===== config.mk =====
export PLATFORM = asap7
export DESIGN_NAME = serial_subtractor_flat
export DESIGN_NICKNAME = d
export VERILOG_FILES = /design/src/rtl/serial_subtractor_if.sv /design/src/rtl/serial_subtractor.sv /design/src/flat_wrapper.sv
export SDC_FILE = /design/constraint.sdc
export NUM_CORES = 1
export LEC_CHECK = 0
export BUFFER_PORTS_ARGS = -buffer_cell BUFx4_ASAP7_75t_R
export CORE_AREA = 0.8 0.8 9.2 9.4
export CORNER = TC
export DETAILED_ROUTE_END_ITERATION = 6
export DIE_AREA = 0 0 10 10.2
export SYNTH_ARGS = -nofsm -noshare
export SYNTH_HDL_FRONTEND = slang
export SYNTH_SLANG_ARGS = --single-unit

===== constraint.sdc =====
# times in ps, capacitances in fF
create_clock -name clk -period 1000 [get_ports clk]
set_clock_uncertainty 15 [all_clocks]
set_input_delay 150 -clock clk [delete_from_list [all_inputs] [get_ports clk]]
set_output_delay 150 -clock clk [all_outputs]
set_load 2 [all_outputs]

===== src/rtl/serial_subtractor_if.sv =====
// Operand/result handshake bundle for the serial subtractor.
// Both channels are valid/ready: a transfer happens on a rising clock edge
// where valid and ready are both high; the producer holds its payload
// stable from raising valid until that edge.
interface serial_subtractor_if #(
   parameter int WIDTH = 8
);
   logic             in_valid;
   logic             in_ready;
   logic [WIDTH-1:0] in_a;
   logic [WIDTH-1:0] in_b;
   logic             in_bin;
   logic             out_valid;
   logic             out_ready;
   logic [WIDTH-1:0] out_diff;
   logic             out_bout;
   logic             out_ovf;
   // FSM state of the subtractor, observable for checkers (0 idle, 1 busy, 2 done)
   logic [1:0]       dbg_state;

   modport master (
      output in_valid, in_a, in_b, in_bin, out_ready,
      input  in_ready, out_valid, out_diff, out_bout, out_ovf, dbg_state
   );

   modport slave (
      input  in_valid, in_a, in_b, in_bin, out_ready,
      output in_ready, out_valid, out_diff, out_bout, out_ovf, dbg_state
   );
endinterface


===== src/rtl/serial_subtractor.sv =====
// Multi-cycle subtractor: a - b - bin over WIDTH bits, BITS_PER_CYCLE bits
// per clock, LSB chunk first, through one chunk-wide a + ~b + carry chain.
module serial_subtractor #(
   parameter int WIDTH          = 8,
   parameter int BITS_PER_CYCLE = 1
) (
   input  logic               clk,
   input  logic               rst,
   serial_subtractor_if.slave bus
);

   localparam int N  = WIDTH / BITS_PER_CYCLE;
   localparam int SW = (N > 1) ? $clog2(N) : 1;
   localparam logic [SW-1:0] LAST_STEP = SW'(N - 1);

   if ((WIDTH < 1) || ((WIDTH % BITS_PER_CYCLE) != 0)) begin : g_bad_params
      $error("serial_subtractor: WIDTH must be >= 1 and a multiple of BITS_PER_CYCLE");
   end

   typedef enum logic [1:0] {
      S_IDLE = 2'd0,
      S_BUSY = 2'd1,
      S_DONE = 2'd2
   } state_t;

   state_t                    r_state;
   state_t                    w_state_next;
   logic                      w_in_ready;
   logic                      w_out_valid;
   logic                      w_accept;
   logic                      w_last;

   logic [WIDTH-1:0]          r_a;
   logic [WIDTH-1:0]          r_b;
   logic [WIDTH-1:0]          r_res;
   logic                      r_carry;
   logic [SW-1:0]             r_step;
   logic [WIDTH-1:0]          r_diff;
   logic                      r_bout;
   logic                      r_ovf;

   logic [BITS_PER_CYCLE-1:0] w_a_chunk;
   logic [BITS_PER_CYCLE-1:0] w_b_chunk;
   logic [BITS_PER_CYCLE:0]   w_sum;
   logic [WIDTH-1:0]          w_res_next;

   assign w_accept = (r_state == S_IDLE) && bus.in_valid;
   assign w_last   = (r_step == LAST_STEP);

   // State register; reset aborts any transaction in flight
   always_ff @(posedge clk or posedge rst) begin
      if (rst) begin
         r_state <= S_IDLE;
      end else begin
         r_state <= w_state_next;
      end
   end

   // Next state; ready/valid are pure state decodes so no input reaches them combinationally
   always_comb begin
      w_state_next = r_state;
      w_in_ready   = 1'b0;
      w_out_valid  = 1'b0;
      case (r_state)
         S_IDLE: begin
            w_in_ready = 1'b1;
            if (bus.in_valid) w_state_next = S_BUSY;
         end
         S_BUSY: begin
            if (w_last) w_state_next = S_DONE;
         end
         S_DONE: begin
            w_out_valid = 1'b1;
            if (bus.out_ready) w_state_next = S_IDLE;
         end
         default: w_state_next = S_IDLE;
      endcase
   end

   // One chunk of a + ~b + carry; the chunk lands in its slot of the result register
   always_comb begin
      w_a_chunk  = r_a[int'(r_step) * BITS_PER_CYCLE +: BITS_PER_CYCLE];
      w_b_chunk  = r_b[int'(r_step) * BITS_PER_CYCLE +: BITS_PER_CYCLE];
      w_sum      = {1'b0, w_a_chunk} + {1'b0, ~w_b_chunk} + {{BITS_PER_CYCLE{1'b0}}, r_carry};
      w_res_next = r_res;
      w_res_next[int'(r_step) * BITS_PER_CYCLE +: BITS_PER_CYCLE] = w_sum[BITS_PER_CYCLE-1:0];
   end

   // Operand capture, chunk iteration and result publication on the final chunk
   always_ff @(posedge clk or posedge rst) begin
      if (rst) begin
         r_a     <= '0;
         r_b     <= '0;
         r_res   <= '0;
         r_carry <= 1'b0;
         r_step  <= '0;
         r_diff  <= '0;
         r_bout  <= 1'b0;
         r_ovf   <= 1'b0;
      end else if (w_accept) begin
         r_a     <= bus.in_a;
         r_b     <= bus.in_b;
         r_carry <= ~bus.in_bin;
         r_step  <= '0;
         r_res   <= '0;
      end else if (r_state == S_BUSY) begin
         r_res   <= w_res_next;
         r_carry <= w_sum[BITS_PER_CYCLE];
         if (w_last) begin
            r_diff <= w_res_next;
            r_bout <= ~w_sum[BITS_PER_CYCLE];
            r_ovf  <= (r_a[WIDTH-1] != r_b[WIDTH-1]) && (w_res_next[WIDTH-1] != r_a[WIDTH-1]);
         end else begin
            r_step <= r_step + 1'b1;
         end
      end
   end

   assign bus.in_ready  = w_in_ready;
   assign bus.out_valid = w_out_valid;
   assign bus.out_diff  = r_diff;
   assign bus.out_bout  = r_bout;
   assign bus.out_ovf   = r_ovf;
   assign bus.dbg_state = r_state;

endmodule


===== src/flat_wrapper.sv =====
// flat-port wrapper written by rule: the top's interface ports become plain ports
module serial_subtractor_flat 
#(
   parameter int WIDTH          = 8,
   parameter int BITS_PER_CYCLE = 1
)
  (clk, rst, bus_in_valid, bus_in_a, bus_in_b, bus_in_bin, bus_out_ready, bus_in_ready, bus_out_valid, bus_out_diff, bus_out_bout, bus_out_ovf, bus_dbg_state);
  serial_subtractor_if #(.WIDTH(WIDTH)) bus_i ();
  input  logic clk;
  input  logic rst;
  input wire logic [$bits(bus_i.in_valid)-1:0] bus_in_valid;
  input wire logic [$bits(bus_i.in_a)-1:0] bus_in_a;
  input wire logic [$bits(bus_i.in_b)-1:0] bus_in_b;
  input wire logic [$bits(bus_i.in_bin)-1:0] bus_in_bin;
  input wire logic [$bits(bus_i.out_ready)-1:0] bus_out_ready;
  output wire logic [$bits(bus_i.in_ready)-1:0] bus_in_ready;
  output wire logic [$bits(bus_i.out_valid)-1:0] bus_out_valid;
  output wire logic [$bits(bus_i.out_diff)-1:0] bus_out_diff;
  output wire logic [$bits(bus_i.out_bout)-1:0] bus_out_bout;
  output wire logic [$bits(bus_i.out_ovf)-1:0] bus_out_ovf;
  output wire logic [$bits(bus_i.dbg_state)-1:0] bus_dbg_state;
  assign bus_i.in_valid = bus_in_valid;
  assign bus_i.in_a = bus_in_a;
  assign bus_i.in_b = bus_in_b;
  assign bus_i.in_bin = bus_in_bin;
  assign bus_i.out_ready = bus_out_ready;
  assign bus_in_ready = bus_i.in_ready;
  assign bus_out_valid = bus_i.out_valid;
  assign bus_out_diff = bus_i.out_diff;
  assign bus_out_bout = bus_i.out_bout;
  assign bus_out_ovf = bus_i.out_ovf;
  assign bus_dbg_state = bus_i.dbg_state;
  serial_subtractor #(.WIDTH(WIDTH), .BITS_PER_CYCLE(BITS_PER_CYCLE)) u_core (.clk(clk), .rst(rst), .bus(bus_i));
endmodule

Word-level counts from Yosys, hierarchy flattened
Index checks and enable logic that the tools add are counted.
Widths: inputs -> output; s select.
- multiplexer cells: 16
- order comparisons: 2
- reductions and logical operators: 8
- multiply operators: 0
- shift operators: 2
- divide/modulo/power cells: 0
- add/subtract/negate cells: 3
- bitwise logic cells: 4
- equality and inequality tests: 9
- operators with widths (kind ; count):
    $mux 8 ; 2
    $shiftx 8x4->1 ; 2
    $mux 3 ; 3
    $bwmux 8 ; 1
    $mux 2 ; 3
    $pmux 2 s3 ; 1
    $reduce_and 3->1 ; 2
    $mux 1 ; 5
    $lt 3x4->1 const B ; 1
    $ne 2x1->1 const B ; 2
    $ne 2x2->1 const B ; 2
    $not 1->1 ; 4
    $add 3x1->3 const B ; 1
    $demux 1 s3 ; 1
    $eq 3x3->1 const B ; 1
    $ge 3x1->1 const B ; 1
    $logic_and 1x1->1 ; 3
    $add 1x1->2 ; 1
    $add 2x1->2 ; 1
    $eq 2x1->1 const B ; 1
    $eq 2x2->1 const B ; 1
    $logic_not 2->1 ; 1
    $ne 1x1->1 ; 2
    $reduce_and 2->1 ; 1
    $reduce_bool 2->1 ; 1
- bits of input ports: 21
- register bits after elaboration: 40
- memory bits (writable): 0
- word-level logic and storage cells: 53
- bits in latches: 0
- bits in read-only memories: 0
- memories kept: 0
- output and inout bits: 14

Logic depth before layout (Yosys ltp)
Gate-level depths: netlist of run 1.
- depth after elaboration: 7
- gate-level depth with buffers: 10
- depth with buffers taken out: 9

Least setup slack after synthesis of run 1
Ideal clock, no wire load.
- kind: flip-flop to flip-flop
- start: register u_core.r_step[1]
- end: register u_core.r_res[2]
- data arrival time: 387.5 ps
- stages on the path, launching flop included: 11
- path buffers: 1
- setup time: 27.5 ps
- path slack: 570.0 ps
- period minus slack after synthesis: 430.0 ps
- cell sequence: DFFASRHQNx1 > BUFx3 > INVx2 > AND2x2 > OA211x2 > OR3x1 > FAx1 > INVx1 > OR3x1 > OR4x1 > OAI21x1
- longest elaborated chain between the ends: 7
- ends and longest elaborated chain (element ; RTL line ; text):
    from (decl) ; serial_subtractor.sv:37 ; logic [SW-1:0] r_step;
    from (signal assigned) ; serial_subtractor.sv:114 ; r_step <= r_step + 1'b1;
    $shiftx 8x4->1 (tied with other cells) ; serial_subtractor.sv:83 ; w_b_chunk = r_b[int'(r_step) * BITS_PER_CYCLE +: BITS_PER_CYCLE];
    $not 1->1 or $logic_and 1x1->1 (tied branches) ; serial_subtractor.sv:84, serial_subtractor.sv:86 ;
    $add 1x1->2 or $mux 1 (tied branches) ; serial_subtractor.sv:84, serial_subtractor.sv:86 ;
    $add 2x1->2 or $demux 1 s3 (tied branches) ; serial_subtractor.sv:84, serial_subtractor.sv:86 ;
    $bwmux 8 (*) ; serial_subtractor.sv:86 ; w_res_next[int'(r_step) * BITS_PER_CYCLE +: BITS_PER_CYCLE] = w_sum[BITS_PER_CYCLE-1:0];
    $mux 8 (*) ; serial_subtractor.sv:106 ; end else if (r_state == S_BUSY) begin
    $mux 8 (*) ; serial_subtractor.sv:100 ; end else if (w_accept) begin
    to (signal assigned) ; serial_subtractor.sv:107 ; r_res <= w_res_next;
    to (decl) ; serial_subtractor.sv:35 ; logic [WIDTH-1:0] r_res;
Every way passes the cells marked *; elsewhere a longest branch is shown, timed or not. The select of a mux whose other input is x is not followed.
A chain may end at the register's enable or synchronous reset.

Final worst setup path of run 1
- start: register u_core.r_step[0]
- end: register u_core.r_res[2]
The elaborated chain is that of the path after synthesis.

==> summary.txt, run 1 <==
Floorplanning
  – I/O Pins: 35
  – Number of cell rows: 31
  – Core area: 70.1 um^2
  – Die Y: 10.2 um
  – Chip width: 10 um
  – Total die area: 102 um^2
  – Initial Util: 0.432

Clock tree
  – Post-CTS resize count: 0
  – Inserted Clock Buffers: 5
  – Register clock-pin slew on the reported worst setup and hold paths: 34 ps
  – Post-CTS Setup Inserts: 0
  – CTS H-tree lvls: 2
  – CTS root buf: BUFx2
  – Worst-Skew Late Latency: 53 ps
  – CTS Hold Buffers Added: 0
  – Clock Path Buffers: 2
  – CTS tree: built
  – # clock sinks: 39

Critical path
  – Worst path required time: 1018 ps
  – Worst Setup SP: u_core.r_step[0]
  – Critical path data arrival time: 568 ps
  – CP Capture Type: register
  – Reg-to-Reg End: u_core.r_res[2]
  – CP Capture Point: u_core.r_res[2]
  – R2R depth: 9
  – CP max FO: 20
  – Setup CP Type: reg -> reg
  – Reg2reg setup slack: 450 ps
  – Worst setup SP type: register
  – FF-to-FF Start: u_core.r_step[0]

Detailed routing
  – Routed M2 length: 198 um
  – Vias per inst: 5.82
  – WL final: 504 um
  – DRT antenna net count: 0
  – Drt wl/cell: 1.52 um
  – M4 Wirelength: 38 um
  – First-pass DRT Iterations: 4
  – DRC viols: 0
  – M3 wire length: ~250 um
  – DR vias: 1927
  – Detailed Route Iter0 Violations: 31

Synth
  – Post-Syn Area: 30.2 um^2
  – Ys Warns: 1
  – Syn_area_per_cell: 0.150 um^2
  – Seq/Total Area, Yosys: 0.489
  – Share of the synthesized area in the top cell type: 0.489
  – Synth area leader: DFFASRHQNx1
  – Most instantiated cells after synthesis: 39 x DFFASRHQNx1, 27 x NAND2x1, 27 x OA21x2
  – Post-Syn Instances: between 200 and 250
  – Library cells used by synthesis: 30
  – Most common cell in the netlist: DFFASRHQNx1
  – Async S/R FF share, synth: 1.00
  – Ys flop type: DFFASRHQNx1
  – Area contributors post-synth: DFFASRHQNx1 49%, OA21x2 9.1%, NAND2x1 7.8%
  – Synth Register Bits: 39

GRT
  – All-layer global routing usage: 0.0665
  – Largest net degree at the start of global routing: 40
  – Vias in the first global route: 1843
  – First-pass GRT wire length: 852 um
  – Total grt overflow: 0

Timing
  – PnR worst setup slack: 450 ps
  – Final min period: 550 ps
  – Fin crit share: 0.550
  – Hold WS: 40.9 ps
  – RSZ-0062 raised after global routing: no
  – Fin. max-slew vios: 0
  – Endpoints failing hold: 0
  – Setup Viol. Count Final: 0
  – Slew @ Worst Pin: 155 ps
  – Total Neg Setup Slack: 0 ps
  – Slew headroom: 0.516
  – Max Clock Freq: 1.82 GHz

Final layout
  – Area of the multi-input gates: 12.8 um^2
  – Filler cell count: 392
  – Final non-filler cell total: about 330
  – Nets: 292
  – Area delta synth->final: 20.0%
  – ANT cells: 0
  – Share of layout cells above drive strength 1: 0.349
  – Reg area: 14.8 um^2

Power and ir drop
  – Total Power: roughly 0.27 mW
  – Leak: 23.9 nW
  – Pwr Density: 7380 mW/mm^2
  – Peak VDD IR: around 1.3 mV

Job
  – Max Cap Viol: 0

Placement
  – Gpl congestion: 0.546
  – Detail Placement HPWL: about 370 um
  – Dpl cells: 325
  – Worst slack, placed: 457 ps
  – # port buffers: 34

Status
  – Status: finished, final reports clean

Min path
  – Worst Hold Class: reg -> reg
sequential cells by signal (all words and copies together), names as in the netlist:
register	count
u_core.r_b	8
u_core.r_step	3
u_core.r_carry	1
u_core.r_res	7
u_core.bus.dbg_state	2
u_core.bus.out_bout	1
u_core.r_a	8
u_core.bus.out_ovf	1
u_core.bus.out_diff	8
metal layers:
layer	vias to the layer above	part of all wire	global-route usage
M3	82	0.50	0.133
M4	24	0.075	0.0244
M5	0	0.026	0.0205
M7	-	0	0
M1	758	-	-
M2	1063	0.39	0.147
M6	0	0	0
cell type report:
| type | count | share of cell area |
|---|---|---|
| clock buffers | 6 | 0.0121 |
| inverters | 24 | 0.0317 |
| multi-input cells | 126 | 0.354 |
| flip-flops and latches | 39 | 0.407 |
| well taps | 62 | 0.0498 |
| tie cells | 39 | 0.0470 |
| repair buffers | 35 | 0.0980 |
power by group:
| group | internal [mW] | leakage (nW) | switching, mW |
|---|---|---|---|
| Combinational | 0.0752 | 16.6 | 0.0732 |
| Sequential | 0.0764 | 6.89 | 0.0232 |
| Clock | 0.00611 | 0.409 | 0.0137 |
how the worst min path moves through the flow:
stage,start,to,slack (ps),cells after the start
final,u_core.bus.out_ovf,u_core.bus.out_ovf,41,1
after global routing,u_core.bus.out_ovf,u_core.bus.out_ovf,43,1
after CTS,u_core.bus.out_ovf,u_core.bus.out_ovf,42,1
after detailed placement,u_core.bus.out_diff[7],u_core.bus.out_diff[7],43,1
after global placement,u_core.bus.out_ovf,u_core.bus.out_ovf,43,1
after floorplan,u_core.bus.out_diff[7],u_core.bus.out_diff[7],41,1
cells in the final DEF (no fill, tap or decap), drive strengths merged, types with 4 or more instances in the layout:
master / synthesis / routed
AO21: 11 / 11
AND3: 9 / 9
BUF: 12 / 41
OAI21: 6 / 6
OA21: 27 / 27
TIEHI: 1 / 39
AOI21: 4 / 4
DFFASRHQN: 39 / 39
AND2: 10 / 10
OR2: 4 / 4
NAND2: 28 / 28
OA211: 4 / 4
OAI22: 6 / 6
INV: 24 / 24
OR3: 11 / 11
through the flow:
step	instance area, um^2	util
4_1_cts	36.3	0.518
5_1_grt	36.3	0.518
3_3_place_gp	35.9	0.512
2_1_floorplan	31.9	-
3_5_place_dp	35.9	0.512
6_report	36.3	0.518
critical path: stages (launching register included):
cell,delay [ps]
DFFASRHQNx1,121
INVx1,83
NAND2x1,16
OA211x2,39
OR3x1,36
FAx1,80
INVx1,23
OR3x1,53
OR4x1,48
OAI21x1,10
logic make-up (layout without fill, tap and decap cells):
family          Yosys count  in the layout  synth area share
fa+ha+maj                 1              1           0.00675
simple gates             65             65             0.199
other cells               1             39           0.00145
flops                    39             39             0.489
buf+inv                  36             65            0.0849
compound gates           60             60             0.219
(Power assumes the default switching activity.)
==> inputs of run 2 (changes only) <==
Clock period 1000 ps to 529 ps, I/O delays scaled along.
==> summary.txt, run 2 (synthesis results as in run 1) <==
Status
  – Status: finished, final reports clean

Clock tree
  – Clock Path Buffers: 2
  – Post-CTS resize count: 0
  – Inserted Clock Buffers: 5
  – Post-CTS Setup Inserts: 0
  – # clock sinks: 39
  – CTS root buf: BUFx2
  – CTS H-tree lvls: 2
  – CTS tree: built
  – Register clock-pin slew on the reported worst setup and hold paths: 38 ps
  – CTS Hold Buffers Added: 0
  – Worst-Skew Late Latency: 55 ps

Min path
  – Worst Hold Depth: 2
  – HP Start: bus_in_a[4]
  – Worst Hold Class: in -> reg
  – Worst Hold Endpoint: u_core.r_a[4]

Timing
  – Endpoints failing hold: 0
  – Fin crit share: 0.893
  – Slew headroom: 0.512
  – Fin. max-slew vios: 0
  – Setup Viol. Count Final: 0
  – PnR worst setup slack: 56.4 ps
  – Hold WS: 31.2 ps
  – Total Neg Setup Slack: 0 ps
  – RSZ-0062 raised after global routing: no
  – Final min period: 473 ps
  – Max Clock Freq: roughly 2.1 GHz
  – Slew @ Worst Pin: approximately 160 ps

Critical path
  – CP bufs+invs: 2
  – FF-to-FF Start: u_core.r_step[2]
  – Top delay family on crit path: simple AND/OR/NAND/NOR gates
  – R2R depth: 9
  – Setup CP Type: reg -> reg
  – Worst path required time: about 550 ps
  – CP Capture Type: register
  – CP max FO: 9
  – Largest stage delay, worst path: 98 ps
  – Reg2reg setup slack: roughly 56 ps
  – Reg-to-Reg End: u_core.r_res[2]
  – Crit. path cell count: 9
  – Critical path data arrival time: 493 ps
  – Crit path cell chain: INVx1, NAND2x1, OAI22x1, OR3x1, FAx1, INVx1, OR3x1, OR4x1, OAI21x1
  – Crit-path slowest cell: DFFASRHQNx1
  – Worst setup SP type: register

Final layout
  – Final non-filler cell total: 334
  – ANT cells: 0
  – Most frequent cells in the layout: 39 x DFFASRHQNx1, 39 x TIEHIx1, 34 x BUFx4, 27 x NAND2x1, 27 x OA21x2
  – Share of layout cells above drive strength 1: 0.357
  – Area delta synth->final: 21.5%
  – Nets: 293

Placement
  – Dpl cells: roughly 330
  – Gpl congestion: 0.540
  – Worst slack, placed: 57.4 ps
  – Detail Placement HPWL: between 300 and 400 um
  – # port buffers: 34

Detailed routing
  – DRT antenna net count: 0
  – Detailed Route Iter0 Violations: 23
  – DRC viols: 0
  – DR vias: 1940
  – Vias per inst: around 5.8
  – Drt wl/cell: 1.49 um
  – WL final: 499 um
  – First-pass DRT Iterations: 2

GRT
  – Vias in the first global route: 1880
  – First-pass GRT wire length: 853 um
  – Largest net degree at the start of global routing: 40
  – Total grt overflow: 0
  – GRT busiest layer: M2
  – M3 Use GR: 0.133
  – M2 Track Usage GR: 0.151
  – M4 usage: 0.0224
  – All-layer global routing usage: 0.0668

Floorplanning
  – Initial Util: 0.432
  – Core area: between 70 and 80 um^2
  – Number of cell rows: 31
  – Chip width: about 10 um
  – I/O Pins: 35
  – Total die area: just over 100 um^2
  – Die Y: 10.2 um

Power and ir drop
  – Pwr Density: ~14000 mW/mm^2
  – Leak: 24.5 nW
  – Peak VDD IR: 3.01 mV
  – Total Power: 0.522 mW

Job
  – Max Cap Viol: 0
[run 2: cell types whose count changed in the layout (fill, tap and decap cells not counted), sizes merged]
cell and delta:
INV +1, BUF +2
[run 2: worst register-to-register path, stage delays in order, from the launching register on]
cell and delay [ps]:
DFFASRHQNx1 98, INVx1 35, NAND2x1 36, OAI22x1 21, OR3x1 36, FAx1 77, INVx1 23, OR3x1 54
OR4x1 49, OAI21x1 10
[run 2: report_power, final]
part / leakage, nW / internal, mW / total (mW) / switching [mW]
Combinational: 16.7 / 0.143 / 0.289 / 0.146
Sequential: 6.89 / 0.144 / 0.180 / 0.0363
Clock: 0.921 / 0.0232 / 0.0525 / 0.0293
Total: 24.5 / 0.311 / 0.522 / 0.212
[run 2: metal layers]
layer  wire length, um  up-vias  share of wire
M6                   0        0              0
M7                   0        -              0
M5                  13        0          0.026
M1                   -      762              -
M4                  33       19          0.066
M3                 242       73           0.48
M2                 209     1086           0.42
[run 2: stage by stage]
step,cell area [um^2],util
finish,36.7,0.524
global route,36.7,0.524
CTS,36.7,0.524
detailed placement,35.9,0.513
global placement,35.9,0.513
floorplan,31.9,-
[run 2: final cells by class]
type / instances / area [um^2]
Clock buffer: 7 / 0.714
Tap cell: 62 / 1.81
Fill cell: 398 / 33.3
Clock inverter: 1 / 0.0875
Sequential cell: 39 / 14.8
Tie cell: 39 / 1.71
Multi-Input combinational cell: 126 / 12.8
Inverter: 24 / 1.15
Timing Repair Buffer: 36 / 3.65
[run 2: how the worst max path moves through the flow]
stage                startpoint               to  slack [ps]
6_report       u_core.r_step[2]  u_core.r_res[2]          56
5_1_grt        u_core.r_step[2]  u_core.r_res[2]          38
4_1_cts        u_core.r_step[2]  u_core.r_res[2]          57
3_5_place_dp   u_core.r_step[2]  u_core.r_res[2]          57
3_3_place_gp   u_core.r_step[2]  u_core.r_res[2]          65
2_1_floorplan  u_core.r_step[1]  u_core.r_res[2]          99
==> inputs of run 3 (changes only) <==
Settings changed: RECOVER_POWER from default to 100.
==> summary.txt, run 3 (synthesis results as in run 1) <==
Final layout
  – Final non-filler cell total: 334
  – Nets: about 290
  – Design Area, Final: 36.6 um^2
  – Layout Utilization: 0.523
  – Share of layout cells above drive strength 1: 0.349
  – Filler cell count: 395
  – Most frequent cells in the layout: 39 x DFFASRHQNx1, 39 x TIEHIx1, 34 x BUFx4, 28 x NAND2x1, 27 x OA21x2
  – ANT cells: 0
  – Area delta synth->final: 21.1%

Critical path
  – Setup CP Type: reg -> reg
  – Crit-path slowest cell: DFFASRHQNx1
  – Critical path data arrival time: 493 ps
  – Worst Setup SP: u_core.r_step[2]
  – Reg2reg setup slack: 56 ps
  – Crit path cell chain: INVx1, NAND2x1, OAI22x1, OR3x1, FAx1, INVx1, OR3x1, OR4x1, OAI21x1
  – CP max FO: 9
  – Worst setup SP type: register
  – Worst path required time: roughly 550 ps
  – CP Capture Type: register
  – FF-to-FF Start: u_core.r_step[2]
  – Largest stage delay, worst path: 98 ps

Min path
  – HP Start: bus_in_a[4]
  – Worst Hold Class: in -> reg

Placement
  – Detail Placement HPWL: 361 um
  – Post-DP Area: roughly 36 um^2
  – Dpl cells: about 330
  – Gpl congestion: around 0.54
  – Worst slack, placed: approximately 57 ps
  – # port buffers: 34

Floorplanning
  – Die Y: 10.2 um
  – Initial Util: 0.432
  – Total die area: 102 um^2
  – Number of cell rows: 31
  – I/O Pins: 35
  – Chip width: 10 um
  – Core area: approximately 70 um^2

GRT
  – All-layer global routing usage: 0.0668
  – Largest net degree at the start of global routing: 40
  – Total grt overflow: 0
  – First-pass GRT wire length: ~850 um
  – Vias in the first global route: between 1500 and 2000

Detailed routing
  – DR vias: 1947
  – Detailed Route Iter0 Violations: 23
  – Drt wl/cell: 1.50 um
  – WL final: around 500 um
  – DRT antenna net count: 0
  – First-pass DRT Iterations: 2
  – Vias per inst: slightly below 6
  – DRC viols: 0

Timing
  – Setup Viol. Count Final: 0
  – Fin. max-slew vios: 0
  – Fin crit share: 0.894
  – Final min period: 473 ps
  – Total Neg Setup Slack: 0 ps
  – Slew headroom: 0.116
  – Slew @ Worst Pin: 283 ps
  – RSZ-0062 raised after global routing: no
  – Endpoints failing hold: 0
  – PnR worst setup slack: about 56 ps
  – Max Clock Freq: 2.12 GHz
  – Hold WS: ~31 ps

Power and ir drop
  – P_sw: 0.211 mW
  – Clock share of power: 0.101
  – Combinational share of power: 0.554
  – Pint: ~0.31 mW
  – Pwr Density: 14200 mW/mm^2
  – Flop pwr share: 0.345
  – Peak VDD IR: 3.01 mV
  – Switching share of power: 0.404
  – Leak: 24.3 nW
  – Total Power: 0.521 mW

Clock tree
  – Post-CTS resize count: 0
  – # clock sinks: 39
  – CTS Hold Buffers Added: 0
  – CTS tree: built
  – Clock Path Buffers: 2
  – Worst-Skew Late Latency: ~55 ps
  – CTS H-tree lvls: 2
  – Post-CTS Setup Inserts: 0
  – Inserted Clock Buffers: 5
  – Register clock-pin slew on the reported worst setup and hold paths: 38 ps
  – CTS root buf: BUFx2

Status
  – Status: finished, final reports clean

Job
  – Max Cap Viol: 0
run 3: worst max-delay path, delay by kind of cell, from the launching register on:
kind	cells	cell delay, ps
buffers and inverters	2	57
adder cells (fa/ha/maj)	1	77
AO/OA/AOI/OAI	2	30
flip-flops	1	98
AND/OR/NAND/NOR	4	175
run 3: cell type report:
| class | count | area, um^2 | share of cell area |
|---|---|---|---|
| sequential | 39 | 14.8 | 0.404 |
| multi-input combinational | 126 | 12.8 | 0.349 |
| timing repair buffer | 36 | 3.63 | 0.0991 |
| tap | 62 | 1.81 | 0.0494 |
| tie | 39 | 1.71 | 0.0466 |
| inverter | 24 | 1.11 | 0.0303 |
| clock buffer | 7 | 0.714 | 0.0195 |
| clock inverter | 1 | 0.0875 | 0.00239 |
run 3: metal layers:
metal	vias up	wire length [um]	GRT usage
M2	1091	211	0.151
M3	75	243	0.133
M6	0	0	0
M5	0	13	0.0196
M7	-	0	0
M4	19	32	0.0224
M1	762	-	-
run 3: power groups by stage:
stage	logic, mW	registers, mW	clock network (mW)
finish	0.289	0.180	0.0526
CTS	0.291	0.181	0.0533
detailed placement	0.290	0.184	0
global placement	0.289	0.184	0
floorplan	0.266	0.170	0
global route	0.305	0.183	0.0556
run 3: final timing paths:
check | end | cells after the start
worst max-delay path | u_core.r_res[2] | 9
worst min-delay path | u_core.r_a[4] | 2
worst max register to register | u_core.r_res[2] | 9
worst min register to register | u_core.bus.out_ovf | 1
max in group asynchronous | u_core.bus.out_diff[1] | 3
min in group asynchronous | u_core.r_a[3] | 3
